$ cat src/rtl/config_stream_loader.sv
// rtl/config_stream_loader.sv - serializes configuration words into a config_tile shift chain
// Accepts words over valid/ready, shifts CHAIN_LEN bits LSB-first with cen, then pulses cset.
module config_stream_loader #(
  parameter int WORD_W    = 32,
  parameter int CHAIN_LEN = 1164,
  parameter int CNT_W     = $clog2(CHAIN_LEN + 1)
) (
  input  logic              clk,
  input  logic              rst,
  input  logic              start,
  input  logic [WORD_W-1:0] data_in,
  input  logic              data_valid,
  output logic              data_ready,
  output logic              cen,
  output logic              cfg_shift,
  output logic              cset,
  output logic              busy,
  output logic              done
);

  localparam int WL_W = $clog2(WORD_W + 1);

  localparam logic [2:0] S_IDLE  = 3'd0;
  localparam logic [2:0] S_WAIT  = 3'd1;
  localparam logic [2:0] S_SHIFT = 3'd2;
  localparam logic [2:0] S_SET   = 3'd3;
  localparam logic [2:0] S_DONE  = 3'd4;

  logic [2:0]        state_q, state_d;
  logic [CNT_W-1:0]  bits_left_q, bits_left_d;
  logic [WL_W-1:0]   word_left_q, word_left_d;
  logic [WORD_W-1:0] shreg_q, shreg_d;
  logic              data_ready_q, data_ready_d;
  logic              cen_q, cen_d;
  logic              cfg_shift_q, cfg_shift_d;
  logic              cset_q, cset_d;
  logic              busy_q, busy_d;
  logic              done_q, done_d;

  always_comb begin
    state_d     = state_q;
    bits_left_d = bits_left_q;
    word_left_d = word_left_q;
    shreg_d     = shreg_q;
    case (state_q)
      S_IDLE: begin
        if (start) begin
          bits_left_d = CNT_W'(CHAIN_LEN);
          state_d     = S_WAIT;
        end
      end
      S_WAIT: begin
        // data_ready_q is high exactly while in S_WAIT, so valid alone completes the handshake
        if (data_valid && data_ready_q) begin
          shreg_d     = data_in;
          word_left_d = (32'(bits_left_q) >= 32'(WORD_W)) ? WL_W'(WORD_W) : WL_W'(bits_left_q);
          state_d     = S_SHIFT;
        end
      end
      S_SHIFT: begin
        shreg_d     = shreg_q >> 1;
        word_left_d = word_left_q - WL_W'(1);
        bits_left_d = bits_left_q - CNT_W'(1);
        if (word_left_q == WL_W'(1)) begin
          state_d = (bits_left_q == CNT_W'(1)) ? S_SET : S_WAIT;
        end
      end
      S_SET:   state_d = S_DONE;
      S_DONE:  state_d = S_IDLE;
      default: state_d = S_IDLE;
    endcase

    // Outputs are decoded from the next state so they register in step with it
    data_ready_d = (state_d == S_WAIT);
    cen_d        = (state_d == S_SHIFT);
    cfg_shift_d  = cen_d & shreg_d[0];
    cset_d       = (state_d == S_SET);
    busy_d       = (state_d == S_WAIT) || (state_d == S_SHIFT) || (state_d == S_SET);
    done_d       = (state_d == S_DONE);
  end

  always_ff @(posedge clk) begin
    if (rst) begin
      state_q      <= S_IDLE;
      bits_left_q  <= '0;
      word_left_q  <= '0;
      shreg_q      <= '0;
      data_ready_q <= 1'b0;
      cen_q        <= 1'b0;
      cfg_shift_q  <= 1'b0;
      cset_q       <= 1'b0;
      busy_q       <= 1'b0;
      done_q       <= 1'b0;
    end else begin
      state_q      <= state_d;
      bits_left_q  <= bits_left_d;
      word_left_q  <= word_left_d;
      shreg_q      <= shreg_d;
      data_ready_q <= data_ready_d;
      cen_q        <= cen_d;
      cfg_shift_q  <= cfg_shift_d;
      cset_q       <= cset_d;
      busy_q       <= busy_d;
      done_q       <= done_d;
    end
  end

  assign data_ready = data_ready_q;
  assign cen        = cen_q;
  assign cfg_shift  = cfg_shift_q;
  assign cset       = cset_q;
  assign busy       = busy_q;
  assign done       = done_q;

endmodule

$ cat config.mk
export PLATFORM = asap7
export DESIGN_NAME = config_stream_loader
export DESIGN_NICKNAME = d
export VERILOG_FILES = /design/src/rtl/config_stream_loader.sv
export SDC_FILE = /design/constraint.sdc
export NUM_CORES = 1
export LEC_CHECK = 0
export ABC_AREA = 1
export BUFFER_PORTS_ARGS = -buffer_cell BUFx2_ASAP7_75t_R
export CELL_PAD_IN_SITES_DETAIL_PLACEMENT = 1
export CELL_PAD_IN_SITES_GLOBAL_PLACEMENT = 1
export CORE_ASPECT_RATIO = 0.9
export CORE_MARGIN = 1.5
export CORE_UTILIZATION = 49
export CORNER = WC
export DETAILED_ROUTE_END_ITERATION = 10
export GPL_TIMING_DRIVEN = 0
export PLACE_DENSITY_LB_ADDON = 0.25
export SLEW_MARGIN = 20
export SYNTH_ARGS = -nofsm -noshare
export SYNTH_HDL_FRONTEND = slang
export SYNTH_SLANG_ARGS = --single-unit
$ cat constraint.sdc
# times in ps, capacitances in fF
create_clock -name clk -period 710 [get_ports clk]
set_clock_uncertainty 20 [all_clocks]
set_input_delay 71 -clock clk [delete_from_list [all_inputs] [get_ports clk]]
set_output_delay 71 -clock clk [all_outputs]
set_load 2 [all_outputs]
Word level (Yosys, flattened, before mapping). Cells that the tools add are included.

$add $sub $neg: 2. Order comparisons: 1. Eq/ne operators: 11. Muxes and demuxes: 12. Bitwise operators: 1. Reductions and logical operators: 8.

Operators by type and width (count): 32-bit case mux with 2 select lines (1); 32-bit 2-to-1 mux (1); 11-bit case mux with 2 select lines (1); 3-bit by 2-bit equality test with 1-bit output, second input constant (4); 6-bit 2-to-1 mux (2); 3-bit case mux with 4 select lines (1); 6-bit case mux with 2 select lines (1); 11-bit by 1-bit equality test with 1-bit output, second input constant (1); 11-bit by 6-bit greater-or-equal comparator with 1-bit output, second input constant (1); 11-bit 2-to-1 mux (1); 11-bit by 1-bit subtractor with 11-bit output, second input constant (1); 3-bit 2-to-1 mux (3); 3-bit by 1-bit equality test with 1-bit output, second input constant (2); 6-bit by 1-bit equality test with 1-bit output, second input constant (1); 6-bit by 1-bit subtractor with 6-bit output, second input constant (1); 2-bit != test, second input constant (2); 2-bit AND reduction (2); 2-bit nonzero test (2); 3-bit equality test, second input constant (1); 3-bit logical NOT (1); 1-bit logical OR (2); 2-bit 2-to-1 mux (1); 1-bit bitwise AND (1); 1-bit logical AND (1).

Register bits: 58. Input bits: 36. Output and inout bits: 6. Logic and storage cells: 46.

Depth between registers and ports, before layout. Gate-level depths: netlist (run 1).

Word-level depth: 7. Gate-level depth with buffers: 8. Mapped depth without buffers: 8.

Worst setup path after synthesis (run 1). Ideal clock, no wire load.

Path type: register to register. Start: register state_q[2]. End: register cfg_shift_q (netlist: cfg_shift). Setup time: 30.0 ps. Arrival: 351.9 ps. Required time: 660.0 ps. Path slack: 308.1 ps. Cell stages (with the launch flop): 7. Path buffers: 0. Period minus slack after synthesis: 401.9 ps. Cells stage by stage: DFFHQNx1 -> NAND2x1 -> NOR2x2 -> AOI21x1 -> INVx1 -> OA21x2 -> NOR2x1.

Cells in the longest elaborated chain, start to end: 4. Elaborated cells on any way between the ends: 11. Classes of those cells: eq/ne (4); mux (5); bitwise (1); reduce/logical (1).

Ends and longest elaborated chain: start: declaration (line 29) `logic [2:0] state_q, state_d;`; start signal: assignment (line 95) `state_q <= state_d;`; 3-bit by 2-bit equality test with 1-bit output, or another cell as far along (line 45) `case (state_q)`; 3-bit case mux with 4 select lines (line 45); 3-bit by 2-bit equality test with 1-bit output (line 75) `cen_d = (state_d == S_SHIFT);`; 1-bit bitwise AND (*) (line 76) `cfg_shift_d = cen_d & shreg_d[0];`; end signal: assignment (line 101) `cfg_shift_q <= cfg_shift_d;`; end: declaration (line 35) `logic cfg_shift_q, cfg_shift_d;`.

Mark *: on every way between the ends. The rest lies on a longest branch, timed or not. A chain may end at the register's enable or synchronous reset.

Final worst setup path (run 1). Ends and elaborated chain as after synthesis.

==> results.toml, run 1 <==
[die]
core_sq_um = 85.4
fp.dieH_um = 11.9
initial_core_util_pct = 50.9
die_w_um = 12.9
ioPinCount = 42
num_rows = 32
dieArea_sq_um = 154

[critical_path]
path_cells = "NAND2x1 > NOR2x2 > AOI21x1 > INVx1 > OA21x2 > NOR2x1"
crit_fanout = 9
cp.required_ps = 761
crit_family = "compound AO/OA/AOI/OAI gates"
cpMaxStageDelayCell = "DFFHQNx1"
critical-path-max-stage-delay_ps = 108
r2r_start = "state_q[2]"
crit_type = "reg -> reg"
end_kind = "flip-flop"
path_buf_inv = 1
arrival_ps = 502
startpoint = "state_q[2]"
start_kind = "flip-flop"

[power]
p_per_area_mw_per_mm2 = 3020
finalPower_uw = 157
vdd_ir_drop_max_mv = 0.955
power.leakage_nw = 612

[grt]
grt.total_usage_pct = 7.23
grt_max_degree = 11
grt_pass1_vias = 3221
overflow = 0
grt_pass1_wl_um = 1430

[sta]
fin_ws_ps = 259
hold_viol = 0
fin_setup_tns_ps = 0
maxSlewHeadroom_pct = 47.4
layout_min_cycle_time_ps = 451
worst_slew_pin_slew_ps = 168
min_period_over_period_pct = 63.6
setup_viol = 0
grt_setup_unrepaired = "no"
finalMaxSlewViolations = 0
fmax_ghz = 2.22

[layout]
fin_nets = 464
drive_gt1_share_pct = 27.8
syn_to_final_growth_pct = 19.5
antenna_cells = 0

[yosys]
synth_common_cells = "DFFHQNx1 (57), INVx1 (57), NAND2x1 (51)"
synthArstFlopShare_pct = 0
synth_warnings = 1
synth_area_leaders = "DFFHQNx1 (38%), AOI21x1 (12%), AOI22x1 (10%)"
synth_cell_types = 21
synth_flop_cell = "DFFHQNx1"
syn_area_sq_um = 43.5
ys_seq_area_share_pct = 38.2
ys_ff_latch = 57
avgSynthCellArea_sq_um = 0.126
synth_top_cell_area_share_pct = 38.2
synth_cells = 346
syn-num-nets = 382
yosys.area.top_type = "DFFHQNx1"

[clocking]
cts_resized = 0
cts.sinks = 57
tritoncts = "done"
cts.clk_slew.worst_paths_ps = 46
cts_buffers = 9
htreeDepth = 3
cts_root_buf = "BUFx2"
clock_latency_ps = 94
cts_max_path_buffers = 2

[min_path]
hold_start = "data_in[24]"
hold_path_class = "in -> reg"

[route]
drt_iter0_markers = 41
vias_per_cell = 6.22
drtAntennaViolNets = 0
drt-pass1-iter-count = 3
wire_per_inst_um = 1.71
vias = 3086
wirelength_um = 846
drc = 0

[job]
cap_violations = 0

[placement]
gp_congestion = 0.535
pre_cts_ws_ps = 266
io_buffers = 40
hpwl_um = 603

[outcome]
status = "finished clean"
-- metrics by stage --
step / hold WS, ps / cells / instance area (sq um) / util, %
2_1_floorplan: 62.8 / 346 / 43.5 / -
3_3_place_gp: 80.2 / 450 / 48.2 / 56.5
3_5_place_dp: 81.3 / 450 / 48.2 / 56.5
4_1_cts: 7.08 / 496 / 51.9 / 60.8
5_1_grt: 1.14 / 496 / 51.9 / 60.8
6_report: 9.56 / 496 / 51.9 / 60.8
-- cells by family after synthesis --
| kind of cell | count (synthesis) | share of synthesized area, % |
|---|---|---|
| flip-flops | 57 | 38.2 |
| AND/OR/NAND/NOR | 111 | 24.2 |
| XOR/XNOR | 1 | 0.369 |
| buffers and inverters | 77 | 9.16 |
| AO/OA/AOI/OAI | 100 | 28.0 |
-- metal layers --
layer / track usage, % / routed length [um] / up-vias
M7: 0 / 0 / -
M4: 3.41 / 65 / 32
M5: 2.58 / 32 / 0
M3: 14.6 / 409 / 112
M1: - / - / 1287
M2: 14.7 / 339 / 1655
M6: 0 / 0 / 0
-- final timing paths --
check | endpoint | slack, ps | cells after the start
worst min register to register | shreg_q[27] | 73 | 3
worst max register to register | cfg_shift | 259 | 6
worst max-delay path | cfg_shift | 259 | 6
worst min-delay path | shreg_q[24] | 10 | 4
-- power breakdown --
group,switching (mW),internal (mW)
combinational,0.0146,0.0107
sequential,0.00201,0.0779
clock,0.0266,0.0246
-- worst register-to-register path, stage delays in order (launching register included) --
cell and delay, ps:
DFFHQNx1 108, NAND2x1 49, NOR2x2 49, AOI21x1 68, INVx1 60, OA21x2 58, NOR2x1 19
-- cells in the final DEF (no fill, tap or decap) --
cell type,n
BUFx4f,2
INVx3,2
BUFx10,2
AND3x1,9
AO21x1,11
NOR2x2,1
INVx1,57
OA21x2,5
OR3x1,7
AOI22x1,31
NOR2x1,25
NAND2x1,51
NOR3x1,1
AND2x2,7
BUFx3,2
AND4x1,1
BUFx2,98
AO22x1,1
AOI21x1,46
NAND3x1,9
XNOR2x2,1
OAI21x1,6
DFFHQNx1,57
-- timing repair --
action | in CTS | in global routing
hold endpoints to repair | 31 | 0
hold buffers | 31 | 0
setup endpoints to repair | 0 | 0
setup buffers | 0 | 0
-- area by class of cell --
class	instances	area [sq um]
fill	680	33.4
clock buffer	14	1.37
tap	64	1.87
clock inverter	1	0.0729
sequential	57	16.6
timing repair buffer	71	5.18
inverter	58	2.57
buffer	19	1.41
multi-input combinational	212	22.9
-- flip-flops by register name, indices dropped and copies added, names as in the netlist --
signal / count
state_q: 3
shreg_q: 32
data_ready: 1
cset: 1
busy: 1
cfg_shift: 1
word_left_q: 6
bits_left_q: 11
cen: 1
(Power assumes the default switching activity.)
==> run 2: changes to the inputs <==
--- a/config.mk
+++ b/config.mk
@@ -11,7 +11,7 @@
 export CELL_PAD_IN_SITES_GLOBAL_PLACEMENT = 1
 export CORE_ASPECT_RATIO = 0.9
 export CORE_MARGIN = 1.5
-export CORE_UTILIZATION = 49
+export CORE_UTILIZATION = 41
 export CORNER = WC
 export DETAILED_ROUTE_END_ITERATION = 10
 export GPL_TIMING_DRIVEN = 0
==> constraint.sdc (replaced) <==
# times in ps, capacitances in fF
create_clock -name clk -period 415 [get_ports clk]
set_clock_uncertainty 20 [all_clocks]
set_input_delay 41.5 -clock clk [delete_from_list [all_inputs] [get_ports clk]]
set_output_delay 41.5 -clock clk [all_outputs]
set_load 2 [all_outputs]
==> results.toml, run 2 (same netlist as run 1, synthesis figures left out) <==
[clocking]
cts_root_buf = "BUFx4"
htreeDepth = 3
cts.sinks = 57
cts_max_path_buffers = 2
clock_latency_ps = 89
cts_buffers = 9
tritoncts = "done"
cts.clk_slew.worst_paths_ps = 30

[die]
initial_core_util_pct = 42.6
num_rows = 35
die_w_um = 13.9
dieArea_sq_um = 177
fp.dieH_um = 12.8
core_sq_um = 102
ioPinCount = 42

[min_path]
hold_depth = 4
hold_start = "rst"
hold_path_class = "in -> reg"
min_to = "word_left_q[0]"

[critical_path]
arrival_ps = 449
path_cells = "BUFx2 > NAND3x1 > NOR2x1 > BUFx3 > NAND2x1 > AND2x2 > OAI21x1 > AOI21x1"
critical-path-max-stage-delay_ps = 76
rrSetupSlack_ps = 12
reg2reg_to = "word_left_q[5]"
r2r_start = "state_q[1]"
path_buf_inv = 2
cp.required_ps = 461
crit_type = "reg -> reg"
cpMaxStageDelayCell = "DFFHQNx1"
end_kind = "flip-flop"
start_kind = "flip-flop"
crit_fanout = 10
ff2ff_path_depth = 8
crit_family = "simple AND/OR/NAND/NOR gates"

[power]
finalPower_uw = 287
p_sw_share_pct = 26.6
power.leakage_nw = 680
vdd_ir_drop_max_mv = 2.00
intPower_uw = 210
combPwrFrac_pct = 17.7
p_sw_uw = 76.3
seqPwrFrac_pct = 47.8
p_per_area_mw_per_mm2 = 5110
clkPwrFrac_pct = 34.5

[placement]
io_buffers = 40
hpwl_um = 609
post_dp_cell_area_sq_um = 48.4
gp_congestion = 0.515
pre_cts_ws_ps = -33.5

[sta]
min_period_over_period_pct = 97.2
layout_min_cycle_time_ps = 403
hold_viol = 0
maxSlewHeadroom_pct = 51.2
grt_setup_unrepaired = "yes"
fmax_ghz = 2.48
fin_setup_tns_ps = 0
fin_ws_ps = 11.8
setup_viol = 0
finalMaxSlewViolations = 0
worst_slew_pin_slew_ps = 156

[grt]
grt_pass1_vias = 3356
grt_max_degree = 11
grt.total_usage_pct = 6.50
overflow = 0
grt_pass1_wl_um = 1510

[layout]
top_register = "shreg_q"
final_cell_mix = "BUFx2 (127), DFFHQNx1 (57), INVx1 (56)"
final_util_pct = 55.0
largest_registers = "shreg_q x32, bits_left_q x11, word_left_q x6"
syn_to_final_growth_pct = 29.1
largest_reg_flops = 32
design_area_sq_um = 56.1
fin_nets = 509
final_common_cell = "BUFx2"
drive_gt1_share_pct = 35.1
antenna_cells = 0

[job]
cap_violations = 0

[route]
drc = 0
drt_iter0_markers = 43
drt-pass1-iter-count = 3
wirelength_um = 879
vias_per_cell = 5.94
drtAntennaViolNets = 0
wire_per_inst_um = 1.60
vias = 3253

[outcome]
status = "finished clean"
run 2: power groups by stage:
stage	Combinational, mW	Clock, mW	Sequential (mW)
2_1_floorplan	0.0307	0	0.142
3_3_place_gp	0.0397	0	0.142
6_report	0.0508	0.0989	0.137
3_5_place_dp	0.0401	0	0.142
4_1_cts	0.0487	0.101	0.138
5_1_grt	0.0539	0.106	0.137
run 2: area by class of cell:
| cell class | count | area (sq um) |
|---|---|---|
| well taps | 70 | 2.04 |
| flip-flops and latches | 57 | 16.6 |
| inverters | 58 | 2.58 |
| clock buffers | 15 | 1.62 |
| plain buffers | 19 | 1.66 |
| fillers | 761 | 45.9 |
| clock inverters | 1 | 0.0729 |
| repair buffers | 116 | 8.53 |
| multi-input cells | 212 | 23.0 |
run 2: timing repair:
item / 4_1_cts / 5_1_grt
endpoints found under the hold margin: 37 / 0
pin swaps: 1 / 3
endpoints found under the setup margin: 39 / 41
gates resized for setup: 5 / 9
hold buffers: 64 / 0
setup buffers: 3 / 9
run 2: metal layers:
| layer | vias up | GRT usage [%] | routed length, um |
|---|---|---|---|
| M1 | 1377 | - | - |
| M2 | 1765 | 13.7 | 370 |
| M3 | 82 | 13.0 | 428 |
| M4 | 29 | 2.51 | 46 |
| M5 | 0 | 2.53 | 33 |
| M6 | 0 | 0 | 0 |
| M7 | - | 0 | 0 |
run 2: how the worst max path moves through the flow:
| stage | depth (start not counted) | from | to | slack, ps |
|---|---|---|---|---|
| global placement | 6 | state_q[2] | cfg_shift | -33 |
| CTS | 7 | state_q[2] | bits_left_q[0] | 2 |
| finish | 8 | state_q[1] | word_left_q[5] | 12 |
| floorplan | 6 | state_q[2] | cfg_shift | 13 |
| detailed placement | 6 | state_q[2] | cfg_shift | -33 |
| global route | 8 | state_q[1] | word_left_q[5] | -4 |
run 2: stage by stage:
step	hold slack, ps	std cells
CTS	6.57	539
global placement	62.3	456
finish	8.74	548
floorplan	33.3	346
detailed placement	62.2	456
global route	4.94	548
run 2: tightest hold or removal path: stages:
cell and delay (ps):
BUFx2 19, BUFx2 37, AO21x1 30, AOI21x1 12
==> run 3: changes to the inputs <==
--- a/config.mk
+++ b/config.mk
@@ -6,14 +6,14 @@
 export NUM_CORES = 1
 export LEC_CHECK = 0
 export ABC_AREA = 1
-export BUFFER_PORTS_ARGS = -buffer_cell BUFx2_ASAP7_75t_R
 export CELL_PAD_IN_SITES_DETAIL_PLACEMENT = 1
 export CELL_PAD_IN_SITES_GLOBAL_PLACEMENT = 1
 export CORE_ASPECT_RATIO = 0.9
 export CORE_MARGIN = 1.5
-export CORE_UTILIZATION = 41
+export CORE_UTILIZATION = 45
 export CORNER = WC
 export DETAILED_ROUTE_END_ITERATION = 10
+export DONT_BUFFER_PORTS = 1
 export GPL_TIMING_DRIVEN = 0
 export PLACE_DENSITY_LB_ADDON = 0.25
 export SLEW_MARGIN = 20
==> results.toml, run 3 (same netlist as run 1, synthesis figures left out) <==
[outcome]
status = "finished clean"

[min_path]
min_to = "shreg_q[24]"
hold_depth = 5
hold_path_class = "in -> reg"
hold_start = "data_in[24]"

[sta]
fin_setup_tns_ps = 0
grt_setup_unrepaired = "yes"
finalMaxSlewViolations = 0
worst_slew_pin_slew_ps = 164
hold_viol = 0
min_period_over_period_pct = 97.2
fin_hold_ws_ps = 6.57
fmax_ghz = 2.48
layout_min_cycle_time_ps = 403
maxSlewHeadroom_pct = 48.6
setup_viol = 0

[route]
drt_iter0_markers = 34
wl_m2_um = 389
drtAntennaViolNets = 0
vias_per_cell = 6.20
wirelength_um = 1010
drc = 0
drt-pass1-iter-count = 4
wl_m4_um = 73
vias = 3400
wire_per_inst_um = 1.84
m3WireLength_um = 518

[grt]
grt.total_usage_pct = 7.79
grt_max_degree = 11
overflow = 0
grt_pass1_wl_um = 1650
grt_pass1_vias = 3463

[die]
dieArea_sq_um = 165
fp.dieH_um = 12.3
num_rows = 34
die_w_um = 13.4
core_sq_um = 94.7
initial_core_util_pct = 45.9
ioPinCount = 42

[job]
cap_violations = 0

[clocking]
tritoncts = "done"
clock_latency_ps = 95
htreeDepth = 3
cts_max_path_buffers = 2
cts.clk_slew.worst_paths_ps = 51
cts.sinks = 57
cts_buffers = 9
cts_root_buf = "BUFx2"

[placement]
hpwl_um = 599
gp_congestion = 0.503
io_buffers = 0

[power]
vdd_ir_drop_max_mv = 2.50
finalPower_uw = 298
power.leakage_nw = 692
p_per_area_mw_per_mm2 = 5270

[layout]
drive_gt1_share_pct = 36.0
final_common_cell = "BUFx2"
nFillCells = 740
top_register = "shreg_q"
final_util_pct = 59.8
final_cell_mix = "BUFx2 (131), DFFHQNx1 (57), INVx1 (55)"
syn_to_final_growth_pct = 30.2
antenna_cells = 0
fin_nets = 511
largest_reg_flops = 32
largest_registers = "shreg_q x32, bits_left_q x11, word_left_q x6"

[critical_path]
crit_cells = 7
arrival_ps = 452
end_kind = "flip-flop"
path_buf_inv = 2
crit_fanout = 10
crit_family = "simple AND/OR/NAND/NOR gates"
critical-path-max-stage-delay_ps = 95
r2r_start = "state_q[0]"
reg2reg_to = "shreg_q[28]"
cp.required_ps = 464
crit_type = "reg -> reg"
start_kind = "flip-flop"
ff2ff_path_depth = 7
path_cells = "NAND2x1 > NOR2x2 > AOI21x1 > BUFx3 > BUFx6f > NAND2x1 > AOI21x1"
cpMaxStageDelayCell = "DFFHQNx1"
rrSetupSlack_ps = 12
==> run 3: cell types whose count changed in the layout (fill, tap and decap cells not counted), moves of 4 or more <==
| cell | change |
|---|---|
| BUFx2 | +4 |
| BUFx4f | -6 |
| BUFx4 | -9 |
| BUFx3 | +9 |
==> run 3: layout make-up <==
class | count | area (sq um) | area share (%)
clock inverters | 2 | 0.146 | 0.258
well taps | 68 | 1.98 | 3.50
clock buffers | 14 | 1.74 | 3.07
plain buffers | 19 | 1.68 | 2.96
repair buffers | 118 | 8.65 | 15.3
multi-input cells | 212 | 23.2 | 41.0
inverters | 58 | 2.60 | 4.59
flip-flops and latches | 57 | 16.6 | 29.4
==> run 3: how the worst max path moves through the flow <==
stage          slack, ps       start             end
2_1_floorplan         13  state_q[2]       cfg_shift
3_3_place_gp         -34  state_q[2]       cfg_shift
3_5_place_dp         -43  state_q[2]       cfg_shift
4_1_cts               -3  state_q[1]  word_left_q[5]
5_1_grt               -5  state_q[0]      data_ready
6_report              12  state_q[0]     shreg_q[28]
==> run 3: repair_timing <==
item | in CTS | in global routing
resized for setup | 7 | 13
endpoints found under the setup margin | 42 | 44
pin swaps | 2 | 1
hold buffers | 101 | 2
setup buffers | 8 | 7
hold endpoints to repair | 41 | 2
gates cloned | 0 | 0
==> run 3: per-layer routing <==
metal / up-vias / GRT usage [%] / part of all wire [%]
M1: 1380 / - / -
M2: 1847 / 16.3 / 38
M3: 145 / 16.4 / 51
M4: 28 / 2.68 / 7.2
M5: 0 / 2.31 / 2.9
M6: 0 / 0 / 0
M7: - / 0 / 0
==> run 3: through the flow <==
stage / setup WS, ps / instance area, sq um / instances
global route: -4.98 / 56.6 / 548
CTS: -3.17 / 55.5 / 539
floorplan: 13.1 / 43.5 / 346
finish: 11.7 / 56.6 / 548
detailed placement: -42.8 / 45.4 / 414
global placement: -34.0 / 45.4 / 414
==> run 3: report_power, final <==
group	switching [mW]	total, mW	internal [mW]
registers	0.00315	0.137	0.133
clock network	0.0497	0.110	0.0600
logic	0.0283	0.0522	0.0234
total	0.0811	0.298	0.217
==> run 3: worst min-delay path: stages <==
cell and delay, ps:
BUFx2 23, BUFx2 26, BUFx2 28, AOI22x1 17, AOI21x1 14
